`config.mk`:
```
export PLATFORM = asap7
export DESIGN_NAME = i2s_tx_clkgen_flat
export DESIGN_NICKNAME = d
export VERILOG_FILES = /design/src/rtl/i2s_tx_clkgen_pkg.sv /design/src/rtl/i2s_tx_clkgen_if.sv /design/src/rtl/i2s_tx_clkgen_clk_half_div.sv /design/src/rtl/i2s_tx_clkgen.sv /design/src/flat_wrapper.sv
export SDC_FILE = /design/constraint.sdc
export NUM_CORES = 1
export LEC_CHECK = 0
export BUFFER_PORTS_ARGS = -buffer_cell BUFx2_ASAP7_75t_R
export CAP_MARGIN = 15
export CORE_MARGIN = 1
export CORE_UTILIZATION = 50
export CORNER = BC
export CTS_CLUSTER_DIAMETER = 5
export DETAILED_ROUTE_END_ITERATION = 6
export PLACE_DENSITY = 0.73
export RECOVER_POWER = 50
export SLEW_MARGIN = 20
export SYNTH_ARGS = -nofsm -noshare
export SYNTH_HDL_FRONTEND = slang
export SYNTH_HIERARCHICAL = 1
export SYNTH_MINIMUM_KEEP_SIZE = 0
export SYNTH_SLANG_ARGS = --single-unit
```
`constraint.sdc`:
```
# times in ps, capacitances in fF
create_clock -name clk -period 225 [get_ports clk]
set_clock_uncertainty 10 [all_clocks]
set_input_delay 11.25 -clock clk [delete_from_list [all_inputs] [get_ports clk]]
set_output_delay 11.25 -clock clk [all_outputs]
set_load 0.5 [all_outputs]
```
`src/rtl/i2s_tx_clkgen_pkg.sv`:
```
// Shared constants and helpers for the I2S transmit clock generator.
package i2s_tx_clkgen_pkg;

    localparam int MODE_I2S = 0;
    localparam int MODE_LJ  = 1;

    localparam int DEF_MCLK_HALF = 2;
    localparam int DEF_BCLK_HALF = 8;
    localparam int DEF_SAMPLE_W  = 16;
    localparam int DEF_SLOT_W    = 32;

    typedef enum logic {
        CH_LEFT  = 1'b0,
        CH_RIGHT = 1'b1
    } chan_e;

    // Word-select level for a channel: I2S drives 0 for left, LJ drives 1 for left.
    function automatic logic lr_level(input int mode, input chan_e ch);
        return (mode == MODE_LJ) ? (ch == CH_LEFT) : (ch == CH_RIGHT);
    endfunction

endpackage

```
`src/rtl/i2s_tx_clkgen_if.sv`:
```
// Sample-pair valid/ready handshake into the transmitter.
interface i2s_tx_clkgen_if #(
    parameter int SAMPLE_W = 16
);
    logic                s_valid;
    logic [SAMPLE_W-1:0] s_left;
    logic [SAMPLE_W-1:0] s_right;
    logic                s_ready;

    modport master (output s_valid, s_left, s_right, input s_ready);
    modport slave  (input s_valid, s_left, s_right, output s_ready);
endinterface

```
`src/rtl/i2s_tx_clkgen_clk_half_div.sv`:
```
// Half-period divider: out toggles every HALF clk cycles while enabled.
// rise/fall are strobes in the cycle whose edge makes out go 0->1 / 1->0.
module clk_half_div
    import i2s_tx_clkgen_pkg::*;
#(
    parameter int HALF = 2
) (
    input  logic clk,
    input  logic rst,
    input  logic en,
    output logic out,
    output logic rise,
    output logic fall
);
    localparam int CW = (HALF > 1) ? $clog2(HALF) : 1;

    logic [CW-1:0] cnt_q, cnt_d;
    logic          out_q, out_d;
    logic          wrap;

    assign wrap = en && (cnt_q == CW'(HALF - 1));
    assign rise = wrap & ~out_q;
    assign fall = wrap & out_q;
    assign out  = out_q;

    // Next count/level; disable parks the output low with the count cleared.
    always_comb begin
        cnt_d = cnt_q + 1'b1;
        out_d = out_q;
        if (!en) begin
            cnt_d = '0;
            out_d = 1'b0;
        end else if (wrap) begin
            cnt_d = '0;
            out_d = ~out_q;
        end
    end

    // Divider state register.
    always_ff @(posedge clk or posedge rst) begin
        if (rst) begin
            cnt_q <= '0;
            out_q <= 1'b0;
        end else begin
            cnt_q <= cnt_d;
            out_q <= out_d;
        end
    end
endmodule

```
`src/rtl/i2s_tx_clkgen.sv`:
```
// Audio clock generator and stereo serial transmitter (I2S or left-justified).
// If SLOT_W leaves no room for every sample bit (I2S with SLOT_W == SAMPLE_W),
// the trailing LSBs of each channel are dropped; the next slot starts clean.
module i2s_tx_clkgen
    import i2s_tx_clkgen_pkg::*;
#(
    parameter int MCLK_HALF = DEF_MCLK_HALF,
    parameter int BCLK_HALF = DEF_BCLK_HALF,
    parameter int SAMPLE_W  = DEF_SAMPLE_W,
    parameter int SLOT_W    = DEF_SLOT_W,
    parameter int MODE      = MODE_I2S
) (
    input  logic           clk,
    input  logic           rst,
    input  logic           en,
    i2s_tx_clkgen_if.slave s,
    output logic           mclk,
    output logic           bclk,
    output logic           lrclk,
    output logic           sdata,
    output logic           frame_start,
    output logic           underrun
);
    localparam int BIT_W = (SLOT_W > 1) ? $clog2(SLOT_W) : 1;
    localparam int OFF   = (MODE == MODE_I2S) ? 1 : 0;        // slot bit carrying the MSB
    localparam int DROP  = (SAMPLE_W + OFF > SLOT_W) ? (SAMPLE_W + OFF - SLOT_W) : 0;
    localparam int FW    = 2 * SAMPLE_W;

    logic mclk_rise, mclk_fall, bclk_rise, bclk_fall;
    logic unused_div;

    clk_half_div #(.HALF(MCLK_HALF)) u_mclk (
        .clk(clk), .rst(rst), .en(en), .out(mclk), .rise(mclk_rise), .fall(mclk_fall)
    );
    clk_half_div #(.HALF(BCLK_HALF)) u_bclk (
        .clk(clk), .rst(rst), .en(en), .out(bclk), .rise(bclk_rise), .fall(bclk_fall)
    );
    assign unused_div = ^{mclk_rise, mclk_fall, bclk_rise};

    logic [BIT_W-1:0]    bit_q, bit_d;
    chan_e               ch_q, ch_d;
    logic                lrclk_q, lrclk_d, sdata_q, sdata_d;
    logic                fs_q, fs_d, ur_q, ur_d;
    logic [FW-1:0]       sh_q, sh_d, base;
    logic                full_q, full_d;
    logic [SAMPLE_W-1:0] hl_q, hl_d, hr_q, hr_d;
    logic                slot_wrap, load, accept;
    logic [31:0]         bitx;

    assign accept      = s.s_valid & ~full_q;
    assign s.s_ready   = ~full_q;
    assign lrclk       = lrclk_q;
    assign sdata       = sdata_q;
    assign frame_start = fs_q;
    assign underrun    = ur_q;

    // Slot/channel sequencing, frame load, serialiser and holding register.
    always_comb begin
        bit_d     = bit_q;
        ch_d      = ch_q;
        lrclk_d   = lrclk_q;
        sdata_d   = sdata_q;
        sh_d      = sh_q;
        fs_d      = 1'b0;
        ur_d      = 1'b0;
        full_d    = full_q;
        hl_d      = hl_q;
        hr_d      = hr_q;
        base      = sh_q;
        load      = 1'b0;
        slot_wrap = (bit_q == BIT_W'(SLOT_W - 1));
        bitx      = '0;
        if (!en) begin
            // Park as "last bit of right slot" so the first fall loads a frame.
            bit_d   = BIT_W'(SLOT_W - 1);
            ch_d    = CH_RIGHT;
            lrclk_d = lr_level(MODE, CH_LEFT);
            sdata_d = 1'b0;
            sh_d    = '0;
        end else if (bclk_fall) begin
            if (slot_wrap) begin
                bit_d   = '0;
                ch_d    = (ch_q == CH_LEFT) ? CH_RIGHT : CH_LEFT;
                lrclk_d = lr_level(MODE, ch_d);
            end else begin
                bit_d = bit_q + 1'b1;
            end
            if (slot_wrap && ch_q == CH_RIGHT) begin
                load = 1'b1;
                fs_d = 1'b1;
                ur_d = ~full_q;
                base = full_q ? {hl_q, hr_q} : '0;
            end else if (slot_wrap) begin
                // Skip left LSBs that did not fit so the right MSB is on top.
                base = sh_q << DROP;
            end
            bitx = 32'(bit_d);
            if (bitx >= 32'(OFF) && bitx < 32'(OFF + SAMPLE_W)) begin
                sdata_d = base[FW-1];
                sh_d    = base << 1;
            end else begin
                sdata_d = 1'b0;
                sh_d    = base;
            end
        end
        if (accept) begin
            full_d = 1'b1;
            hl_d   = s.s_left;
            hr_d   = s.s_right;
        end else if (load && full_q) begin
            full_d = 1'b0;
        end
    end

    // Transmitter state register; reset discards any partial frame.
    always_ff @(posedge clk or posedge rst) begin
        if (rst) begin
            bit_q   <= BIT_W'(SLOT_W - 1);
            ch_q    <= CH_RIGHT;
            lrclk_q <= lr_level(MODE, CH_LEFT);
            sdata_q <= 1'b0;
            sh_q    <= '0;
            fs_q    <= 1'b0;
            ur_q    <= 1'b0;
            full_q  <= 1'b0;
            hl_q    <= '0;
            hr_q    <= '0;
        end else begin
            bit_q   <= bit_d;
            ch_q    <= ch_d;
            lrclk_q <= lrclk_d;
            sdata_q <= sdata_d;
            sh_q    <= sh_d;
            fs_q    <= fs_d;
            ur_q    <= ur_d;
            full_q  <= full_d;
            hl_q    <= hl_d;
            hr_q    <= hr_d;
        end
    end
endmodule

```
`src/flat_wrapper.sv`:
```
// flat-port wrapper written by rule: the top's interface ports become plain ports
module i2s_tx_clkgen_flat import i2s_tx_clkgen_pkg::*;
#(
    parameter int MCLK_HALF = DEF_MCLK_HALF,
    parameter int BCLK_HALF = DEF_BCLK_HALF,
    parameter int SAMPLE_W  = DEF_SAMPLE_W,
    parameter int SLOT_W    = DEF_SLOT_W,
    parameter int MODE      = MODE_I2S
)
  (clk, rst, en, mclk, bclk, lrclk, sdata, frame_start, underrun, s_s_valid, s_s_left, s_s_right, s_s_ready);
  i2s_tx_clkgen_if #(.SAMPLE_W(SAMPLE_W)) s_i ();
  input  logic clk;
  input  logic rst;
  input  logic en;
  output logic mclk;
  output logic bclk;
  output logic lrclk;
  output logic sdata;
  output logic frame_start;
  output logic underrun;
  input wire logic [$bits(s_i.s_valid)-1:0] s_s_valid;
  input wire logic [$bits(s_i.s_left)-1:0] s_s_left;
  input wire logic [$bits(s_i.s_right)-1:0] s_s_right;
  output wire logic [$bits(s_i.s_ready)-1:0] s_s_ready;
  assign s_i.s_valid = s_s_valid;
  assign s_i.s_left = s_s_left;
  assign s_i.s_right = s_s_right;
  assign s_s_ready = s_i.s_ready;
  i2s_tx_clkgen #(.MCLK_HALF(MCLK_HALF), .BCLK_HALF(BCLK_HALF), .SAMPLE_W(SAMPLE_W), .SLOT_W(SLOT_W), .MODE(MODE)) u_core (.clk(clk), .rst(rst), .en(en), .s(s_i), .mclk(mclk), .bclk(bclk), .lrclk(lrclk), .sdata(sdata), .frame_start(frame_start), .underrun(underrun));
endmodule
```
==> impl_results.md, run 1 <==
* Result of the run: finished clean
* Buffer cell driving the clock tree root: BUFx4
* Number of buffers added on ports at 42
* Die Footprint at 172.4 sq um
* Power density over the cells at 10,690 nW/um^2
* Global-route wire length before repair at 2057 um
* TritonCTS clock tree: built
* Fin. max-slew vios at 0
* Worst R2R Path Depth at 7
* Worst Setup Start Kind: flip-flop
* Switching power at 245.3 uW
* Worst rel slew slack at 38.11%
* H-tree lvl count at 3
* Worst reg2reg path startpoint: u_core/u_bclk/cnt_q[2]
* Sequential Power Share at 44.3%
* Portion of total power attributed to combinational logic at 13.3%
* Fraction of power spent switching nets at 27.98%
* Pre-antenna DRT Iters at 4
* CP required at 258 ps
* Number of buffers created by CTS at 9
* Int Power at 631.4 uW
* Worst reg2reg path endpoint: u_core/sh_q[4]
* Type of the worst min-delay path: in2async
* Vias in the first global route at 4,512
* CP max stage delay at 47 ps
* Num Clock Sinks at 81
* Total via count in the routed design at 4,739
* Detailed Route WL at 1229 um
* Register-to-register setup slack at 8 ps
* Transition time at the pin with the least slew margin at 198.1 ps
* Number of cells produced by synthesis at 400
* Number of DRC markers in iteration 0 at 142
* Number of synthesis warnings at 35
* Slowest stage cell on the critical path: DFFASRHQNx1
* Worst setup endpoint: u_core/sh_q[4]
* Antenna fix cells at 0
* Gp weighted congestion at 0.5130
* GR Overflow Total at 0
* Placeable core area at 119.6 sq um
* Post-place setup slack at 8.184 ps
* Number of design rule violations left after detail routing at 0
* HPWL after detailed placement at 732.4 um
* Endpoint kind of the worst setup timing path: flip-flop
* Cell Area, Synth at 61.94 sq um
* CP Launch Point: u_core/u_bclk/cnt_q[2]
* Maximum fanout count along the critical path at 19
* Final WS setup at 7.575 ps
* Final core occ at 68.61%
* Nets at 691
* Most common cell on crit path: OR3x2
* Antenna-violating nets left at 0
* Top-level I/O count at 43
* Initial core utilization at 51.81%
* WP data arrival at 250 ps
* Relative contribution of the clock network to total power at 42.5%
* Signed area change from the synthesized netlist to the final layout at 32.44%
* Maximum root-to-sink buffer count at 2
* Pin count of the biggest net entering global routing at 49
* Routed len/inst at 1.663 um
* Fmax achieved at 4.599 GHz
* Global-route total usage across every layer at 8.937%
* Max Cap Violations at 0
* Count of buffers added by post-CTS timing repair for setup at 0
* Vias per Instance at 6.413
* Lkg Pwr at 0.04730 uW
* Critical path, cell by cell: OR3x2 > OR3x2 > INVx3 > BUFx3 > AND3x1 > AOI21x1 > OA211x2
* Portion of the clock cycle consumed by the worst path in the final layout at 96.63%
* Final cell area excluding filler cells at 82.03 sq um
* Area post-placement at 70.71 sq um
* Setup TNS Final at 0 ps
* CTS clk-pin slew, worst paths at 19 ps
* Number of standard-cell rows in the floorplan at 40
* Mean instance size in the synthesized netlist at 0.1548 sq um
* RSZ-0062 raised after global routing: no
* Horizontal die dimension at 13.13 um
* Insertion delay of the later-clocked pin in the worst-skew pair at 49 ps
* DIE HEIGHT at 13.13 um
* Crit path kind: reg2reg
* Number of setup violations in the final report at 0
* Fraction of layout cells with a size suffix above 1 at 45.83%
* Worst IR Drop VDD at 6.260 mV
* Hold Fails Final Rpt at 0
* Post-layout min period at 217.4 ps
==> flip-flops by register name (all words and copies together) (netlist names), 3 cells and up <==
signal and flops:
u_core/sh_q 32, u_core/hl_q 16, u_core/hr_q 16, u_core/bit_q 5, u_core/u_bclk/cnt_q 3
==> worst min path at each step <==
stage / to / startpoint / slack, ps / depth (start not counted)
6_report: u_core/u_bclk/cnt_q[1] / rst / 1 / 6
3_5_place_dp: u_core/u_mclk/cnt_q / rst / 6 / 2
2_1_floorplan: u_core/u_mclk/cnt_q / rst / -12 / 1
4_1_cts: u_core/hl_q[3] / s_s_left[3] / 0.03 / 5
3_3_place_gp: u_core/u_mclk/out / rst / 5 / 2
5_1_grt: u_core/hl_q[2] / s_s_left[2] / 0.3 / 5
==> worst max-delay path, delay by kind of cell (launching register included) <==
family	cells	cell delay, ps
DFF	1	47
and+or+nand+nor	3	78
buffers and inverters	2	36
AOI/OAI and AO/OA	2	35
==> power by group through the flow <==
stage / clock (uW) / combinational (uW) / sequential, uW
2_1_floorplan: 0 / 53.0 / 402
3_3_place_gp: 0 / 75.8 / 399
3_5_place_dp: 0 / 76.9 / 399
4_1_cts: 374 / 110 / 388
5_1_grt: 391 / 123 / 388
6_report: 373 / 116 / 388
==> stage by stage <==
step	hold slack (ps)	power (uW)	instances
2_1_floorplan	-11.86	454.6	478
3_3_place_gp	5.380	475.1	593
3_5_place_dp	5.670	476.3	593
4_1_cts	0.02876	871.7	725
5_1_grt	0.3269	901.0	739
6_report	1.305	876.8	739
==> cell usage in the layout (no fill, tap or decap), types with 13 or more instances in the layout <==
master	count
AND3x1	35
AOI21x1	34
BUFx2	178
BUFx3	15
DFFASRHQNx1	81
INVx1	13
NAND2x1	36
NOR2x1	35
OA211x2	31
OA21x2	37
OAI21x1	36
TIEHIx1	81
==> layer usage <==
metal  global-route usage (%)  wire (um)  vias to the layer above  share of wire, %
M1                          -          -                     1795                 -
M2                      19.24        435                     2633                35
M3                      18.71        653                      273                53
M4                      2.667         99                       38               8.1
M5                      3.029         41                        0               3.3
M6                          0          0                        0                 0
M7                          0          0                        -                 0
==> area by class of cell <==
cell class	instances	area, sq um
clock buffers	14	1.706
repair buffers	197	15.08
clock inverters	1	0.08748
well taps	80	2.333
inverters	17	0.8456
fillers	621	37.53
flip-flops and latches	81	30.71
tie cells	81	3.543
multi-input cells	268	27.73
==> repair_timing <==
| action | CTS | global route |
|---|---|---|
| gates resized for setup | 0 | 3 |
| hold buffers | 117 | 14 |
| endpoints found under the setup margin | 0 | 14 |
| hold endpoints to repair | 73 | 14 |
Power figures use the tool's default switching activity.
==> run 2, diff against run 1 <==
Settings changed: CORE_UTILIZATION 50 to 40, GPL_ROUTABILITY_DRIVEN set to 0, PLACE_DENSITY 0.73 to unset, RECOVER_POWER 50 to 100.
==> run 2 against run 1 <==
Against the previous run:
- global-route usage shrank 1.6 points
- sequential share of layout area fell by 0.22 points
- sequential power about the same
- die area up 21%
- largest cell class unchanged
- combinational power barely moved
- largest power group unchanged
==> impl_results.md, run 2 (synthesis results as in run 1) <==
* Sum of buffers and inverters on the critical path at 3
* Area post-placement at 71.12 sq um
* Maximum root-to-sink buffer count at 2
* Pin count of the biggest net entering global routing at 49
* HPWL after detailed placement at 722.3 um
* Vias in the first global route at 4,497
* Post-layout min period at 221.4 ps
* CP required at 258 ps
* Fraction of layout cells with a size suffix above 1 at 46.08%
* Antenna fix cells at 0
* Worst IR Drop VDD at 3.084 mV
* Most frequent cells in the layout: BUFx2, DFFASRHQNx1, TIEHIx1, NAND2x1, OA21x2
* Number of DRC markers in iteration 0 at 82
* Transition time at the pin with the least slew margin at 152.4 ps
* Fmax achieved at 4.516 GHz
* Initial core utilization at 41.22%
* Number of standard-cell rows in the floorplan at 45
* Routed len/inst at 1.566 um
* Insertion delay of the later-clocked pin in the worst-skew pair at 47 ps
* Largest registers: u_core/sh_q (32), u_core/hl_q (16), u_core/hr_q (16)
* Result of the run: finished clean
* CP max stage delay at 47 ps
* Global-route wire length before repair at 2010 um
* Pre-antenna DRT Iters at 3
* TritonCTS clock tree: built
* Crit path kind: reg2reg
* Worst Setup Start Kind: flip-flop
* Flip-flop count of the largest register after layout at 32
* H-tree lvl count at 3
* Hold Fails Final Rpt at 0
* Final cell area excluding filler cells at 82.51 sq um
* Top-level I/O count at 43
* Worst rel slew slack at 52.39%
* CTS clk-pin slew, worst paths at 18 ps
* Number of buffers added on ports at 42
* Num Clock Sinks at 81
* Number of buffers created by CTS at 9
* Power density over the cells at 10,740 nW/um^2
* Maximum fanout count along the critical path at 17
* Global-route total usage across every layer at 7.385%
* WP data arrival at 254 ps
* Max Cap Violations at 0
* Family of cells with the greatest summed delay on the critical path: simple AND/OR/NAND/NOR gates
* Antenna-violating nets left at 0
* Signed area change from the synthesized netlist to the final layout at 33.22%
* Number of setup violations in the final report at 0
* Leading cell type in the layout, fill and taps excluded: BUFx2
* Nets at 695
* Number of design rule violations left after detail routing at 0
* Fin. max-slew vios at 0
* Horizontal die dimension at 14.44 um
* RSZ-0062 raised after global routing: yes
* Die Footprint at 208.6 sq um
* Lkg Pwr at 0.04707 uW
* Count of buffers added by post-CTS timing repair for setup at 0
* Vias per Instance at 6.101
* Buffer cell driving the clock tree root: BUFx4
* Type of the worst min-delay path: in2reg
* Slowest stage cell on the critical path: DFFASRHQNx1
* Total via count in the routed design at 4,600
* Final core occ at 54.92%
* GR Overflow Total at 0
* Portion of the clock cycle consumed by the worst path in the final layout at 98.42%
* Endpoint kind of the worst setup timing path: flip-flop
* Register bank with the most flops: u_core/sh_q
* Critical path, cell by cell: OR3x2 > OR3x2 > INVx2 > INVx2 > AOI21x1 > BUFx6f > OAI21x1 > OA211x2
* Detailed Route WL at 1181 um
* Placeable core area at 150.2 sq um
* DIE HEIGHT at 14.44 um
-- run 2: cell types whose count changed in the layout (fill, tap and decap cells not counted), moves of 2 or more --
cell	previous run	this run
BUFx4f	0	2
INVx2	1	3
BUFx8	1	3
BUFx2	178	182
-- run 2: final cells by class --
cell class,instances,area (sq um)
clock buffers,15,1.823
clock inverters,1,0.07290
fillers,817,67.74
inverters,17,0.8165
multi-input cells,268,27.67
flip-flops and latches,81,30.71
well taps,90,2.624
tie cells,81,3.543
repair buffers,201,15.25
-- run 2: timing repair --
action / in CTS / in global routing
setup endpoints to repair: 0 / 8
endpoints found under the hold margin: 63 / 8
gates resized for setup: 0 / 2
hold buffers: 125 / 8
-- run 2: final timing paths --
kind                                        start                      to  slack (ps)  cells past startpoint
hold reg to reg            u_core/u_bclk/cnt_q[2]  u_core/u_bclk/cnt_q[2]          39                      2
max in group asynchronous                     rst         u_core/hl_q[13]          47                      7
min in group asynchronous                     rst  u_core/u_bclk/cnt_q[0]           4                      6
setup reg to reg           u_core/u_bclk/cnt_q[2]         u_core/sh_q[13]           4                      8
hold / removal                        s_s_left[1]          u_core/hl_q[1]           3                      5
setup / recovery           u_core/u_bclk/cnt_q[2]         u_core/sh_q[13]           4                      8
-- run 2: worst reg2reg max path: stages (launching register included) --
cell,delay (ps)
DFFASRHQNx1,47
OR3x2,28
OR3x2,26
INVx2,10
INVx2,11
AOI21x1,16
BUFx6f,27
OAI21x1,18
OA211x2,24
-- run 2: where the power goes --
| group | internal (uW) | leakage (uW) | switching (uW) |
|---|---|---|---|
| sequential | 384 | 0.00930 | 3.67 |
| combinational | 58.6 | 0.0363 | 56.9 |
| clock | 198 | 0.00151 | 184 |
-- run 2: metrics by stage --
stage	hold slack (ps)	total power, uW	TNS (ps)	worst slack [ps]	cells
final	2.812	885.9	0	3.550	754
after global routing	0.4362	916.3	-14.52	-2.270	754
after CTS	-0.3603	888.0	0	2.971	746
after detailed placement	6.745	476.5	0	5.531	605
after global placement	5.649	476.1	0	6.938	605
after floorplan	-11.86	454.6	-7.689	-0.3979	478
-- run 2: layer usage --
metal	up-vias	wire length, um	track usage (%)
M3	181	584	14.51
M7	-	0	0
M1	1804	-	-
M2	2577	468	16.76
M4	38	79	1.716
M6	0	0	0
M5	0	48	3.301
==> run 3, diff against run 2 <==
Settings changed: CORE_UTILIZATION 40 to 54, PLACE_DENSITY set to 0.78.
==> run 3 against run 2 <==
Against the previous run:
- design area fell by 3.2%
- combinational power shrank 8%
- global-route usage is 1.9 points higher
- worst setup slack gained 1.9 ps
- critical path depth stayed put
- via count is 1.2% higher
- critical path type unchanged
- fmax grew 0.89%
- die area fell by 23%
- first-iteration DRC count grew 23%
- flip-flop and latch count unchanged
- clock power is 7.3% lower
- largest cell class unchanged
- highest routed layer unchanged
- non-clock buffer count shrank 31
==> impl_results.md, run 3 (synthesis results as in run 1) <==
* Result of the run: finished clean
* Maximum root-to-sink buffer count at 2
* Number of setup violations in the final report at 0
* Endpoint kind of the worst setup timing path: flip-flop
* Nets at 664
* Max Cap Violations at 0
* WP data arrival at 244 ps
* Top-level I/O count at 43
* Power density over the cells at 10,620 nW/um^2
* Placeable core area at 112.0 sq um
* Die Footprint at 161.5 sq um
* Fin. max-slew vios at 0
* Antenna fix cells at 0
* Flip-flop count of the largest register after layout at 32
* Fillers at 535
* DIE HEIGHT at 12.71 um
* Global-route total usage across every layer at 9.238%
* Vias per Instance at 6.549
* TritonCTS clock tree: built
* Routed len/inst at 1.630 um
* Number of buffers added on ports at 42
* Lkg Pwr at 0.04558 uW
* Worst-case hold slack at 1.357 ps
* Portion of the clock cycle consumed by the worst path in the final layout at 97.56%
* Number of buffers created by CTS at 9
* Vias in the first global route at 4,502
* CTS clk-pin slew, worst paths at 19 ps
* Crit path kind: reg2reg
* Horizontal die dimension at 12.71 um
* Worst rel slew slack at 46.22%
* Leading cell type in the layout, fill and taps excluded: BUFx2
* Type of the worst min-delay path: in2reg
* Final Total Pwr at 848.3 uW
* Number of DRC markers in iteration 0 at 101
* RSZ-0062 raised after global routing: yes
* Detailed Route WL at 1159 um
* Worst IR Drop VDD at 5.924 mV
* Worst Setup Start Kind: flip-flop
* Global-route wire length before repair at 2005 um
* GR Overflow Total at 0
* CP required at 249 ps
* Insertion delay of the later-clocked pin in the worst-skew pair at 47 ps
* Number of design rule violations left after detail routing at 0
* H-tree lvl count at 3
* Num Clock Sinks at 81
* Most frequent cells in the layout: BUFx2, DFFASRHQNx1, TIEHIx1, OA21x2
* Signed area change from the synthesized netlist to the final layout at 28.93%
* Number of gates resized after cts at 0
* Critical path, cell by cell: OR3x2 > OR3x2 > INVx2 > INVx2 > BUFx6f > OR3x1 > OAI21x1 > AND2x2
* Slowest stage cell on the critical path: DFFASRHQNx1
* CP max stage delay at 46 ps
* Buffer cell driving the clock tree root: BUFx4
* Pre-antenna DRT Iters at 4
* Maximum fanout count along the critical path at 22
* Transition time at the pin with the least slew margin at 172.1 ps
* Initial core utilization at 55.29%
* Fmax achieved at 4.556 GHz
* Pin count of the biggest net entering global routing at 49
* Post-layout min period at 219.5 ps
* Number of standard-cell rows in the floorplan at 39
* Total via count in the routed design at 4,656
* Largest registers: u_core/sh_q (32), u_core/hl_q (16), u_core/hr_q (16)
* Hold Fails Final Rpt at 0
* Antenna-violating nets left at 0
* HPWL after detailed placement at 703.1 um
* Register bank with the most flops: u_core/sh_q
* Fraction of layout cells with a size suffix above 1 at 43.60%
run 3: changes by cell type in the layout (fill, tap and decap cells not counted):
| cell | delta |
|---|---|
| NAND2x1 | -1 |
| NAND2x2 | +1 |
| BUFx6f | +3 |
| BUFx4f | -2 |
| INVx3 | +2 |
| INVx4 | +1 |
| BUFx2 | -30 |
| BUFx3 | -3 |
| BUFx8 | -2 |
run 3: path summary, 6_finish.rpt:
kind,startpoint,to,slack (ps),cells after the start
setup / recovery,u_core/u_bclk/cnt_q[1],u_core/sdata,6,8
min in group asynchronous,rst,u_core/u_bclk/cnt_q[1],4,6
hold / removal,s_s_left[8],u_core/hl_q[8],1,5
setup reg to reg,u_core/u_bclk/cnt_q[1],u_core/sdata,6,8
max in group asynchronous,rst,u_core/sh_q[0],45,7
hold reg to reg,u_core/sdata,u_core/sdata,42,2
run 3: critical path, delay by kind of cell (launching register included):
| kind | cells | cell delay, ps |
|---|---|---|
| and+or+nand+nor | 4 | 96 |
| DFF | 1 | 46 |
| buffers and inverters | 3 | 45 |
| AOI/OAI and AO/OA | 1 | 6 |
run 3: metrics by stage:
| stage | TNS (ps) | instances | cell area [sq um] | worst slack, ps | utilization (%) |
|---|---|---|---|---|---|
| 6_report | 0 | 711 | 79.85 | 5.500 | 71.29 |
| 5_1_grt | -0.2571 | 711 | 79.85 | -0.2571 | 71.29 |
| 4_1_cts | 0 | 708 | 79.74 | 3.776 | 71.18 |
| 3_5_place_dp | 0 | 588 | 70.45 | 7.535 | 62.89 |
| 3_3_place_gp | 0 | 588 | 70.45 | 10.42 | 62.89 |
| 2_1_floorplan | -7.689 | 478 | 65.64 | -0.3979 | - |
run 3: timing repair:
| action | 4_1_cts | 5_1_grt |
|---|---|---|
| endpoints found under the setup margin | 0 | 11 |
| hold endpoints to repair | 69 | 2 |
| hold buffers | 104 | 2 |
| setup buffers | 0 | 1 |
run 3: layout make-up:
type	count	area [sq um]	share of cell area (%)
Clock buffer	12	1.400	1.753
Clock inverter	4	0.3062	0.3834
Inverter	17	0.8165	1.022
Multi-Input combinational cell	268	27.73	34.73
Sequential cell	81	30.71	38.45
Tap cell	78	2.274	2.848
Tie cell	81	3.543	4.437
Timing Repair Buffer	170	13.08	16.38
run 3: routing by layer:
metal / GRT usage [%] / up-vias / routed length [um]
M7: 0 / - / 0
M6: 0 / 0 / 0
M5: 2.925 / 0 / 33
M4: 2.026 / 37 / 97
M3: 19.10 / 254 / 600
M2: 21.33 / 2624 / 428
M1: - / 1741 / -
run 3: where the power goes:
| group | leakage [uW] | switching (uW) | internal, uW |
|---|---|---|---|
| Combinational | 0.0350 | 55.4 | 51.4 |
| Clock | 0.00132 | 193 | 161 |
| Sequential | 0.00930 | 3.74 | 384 |
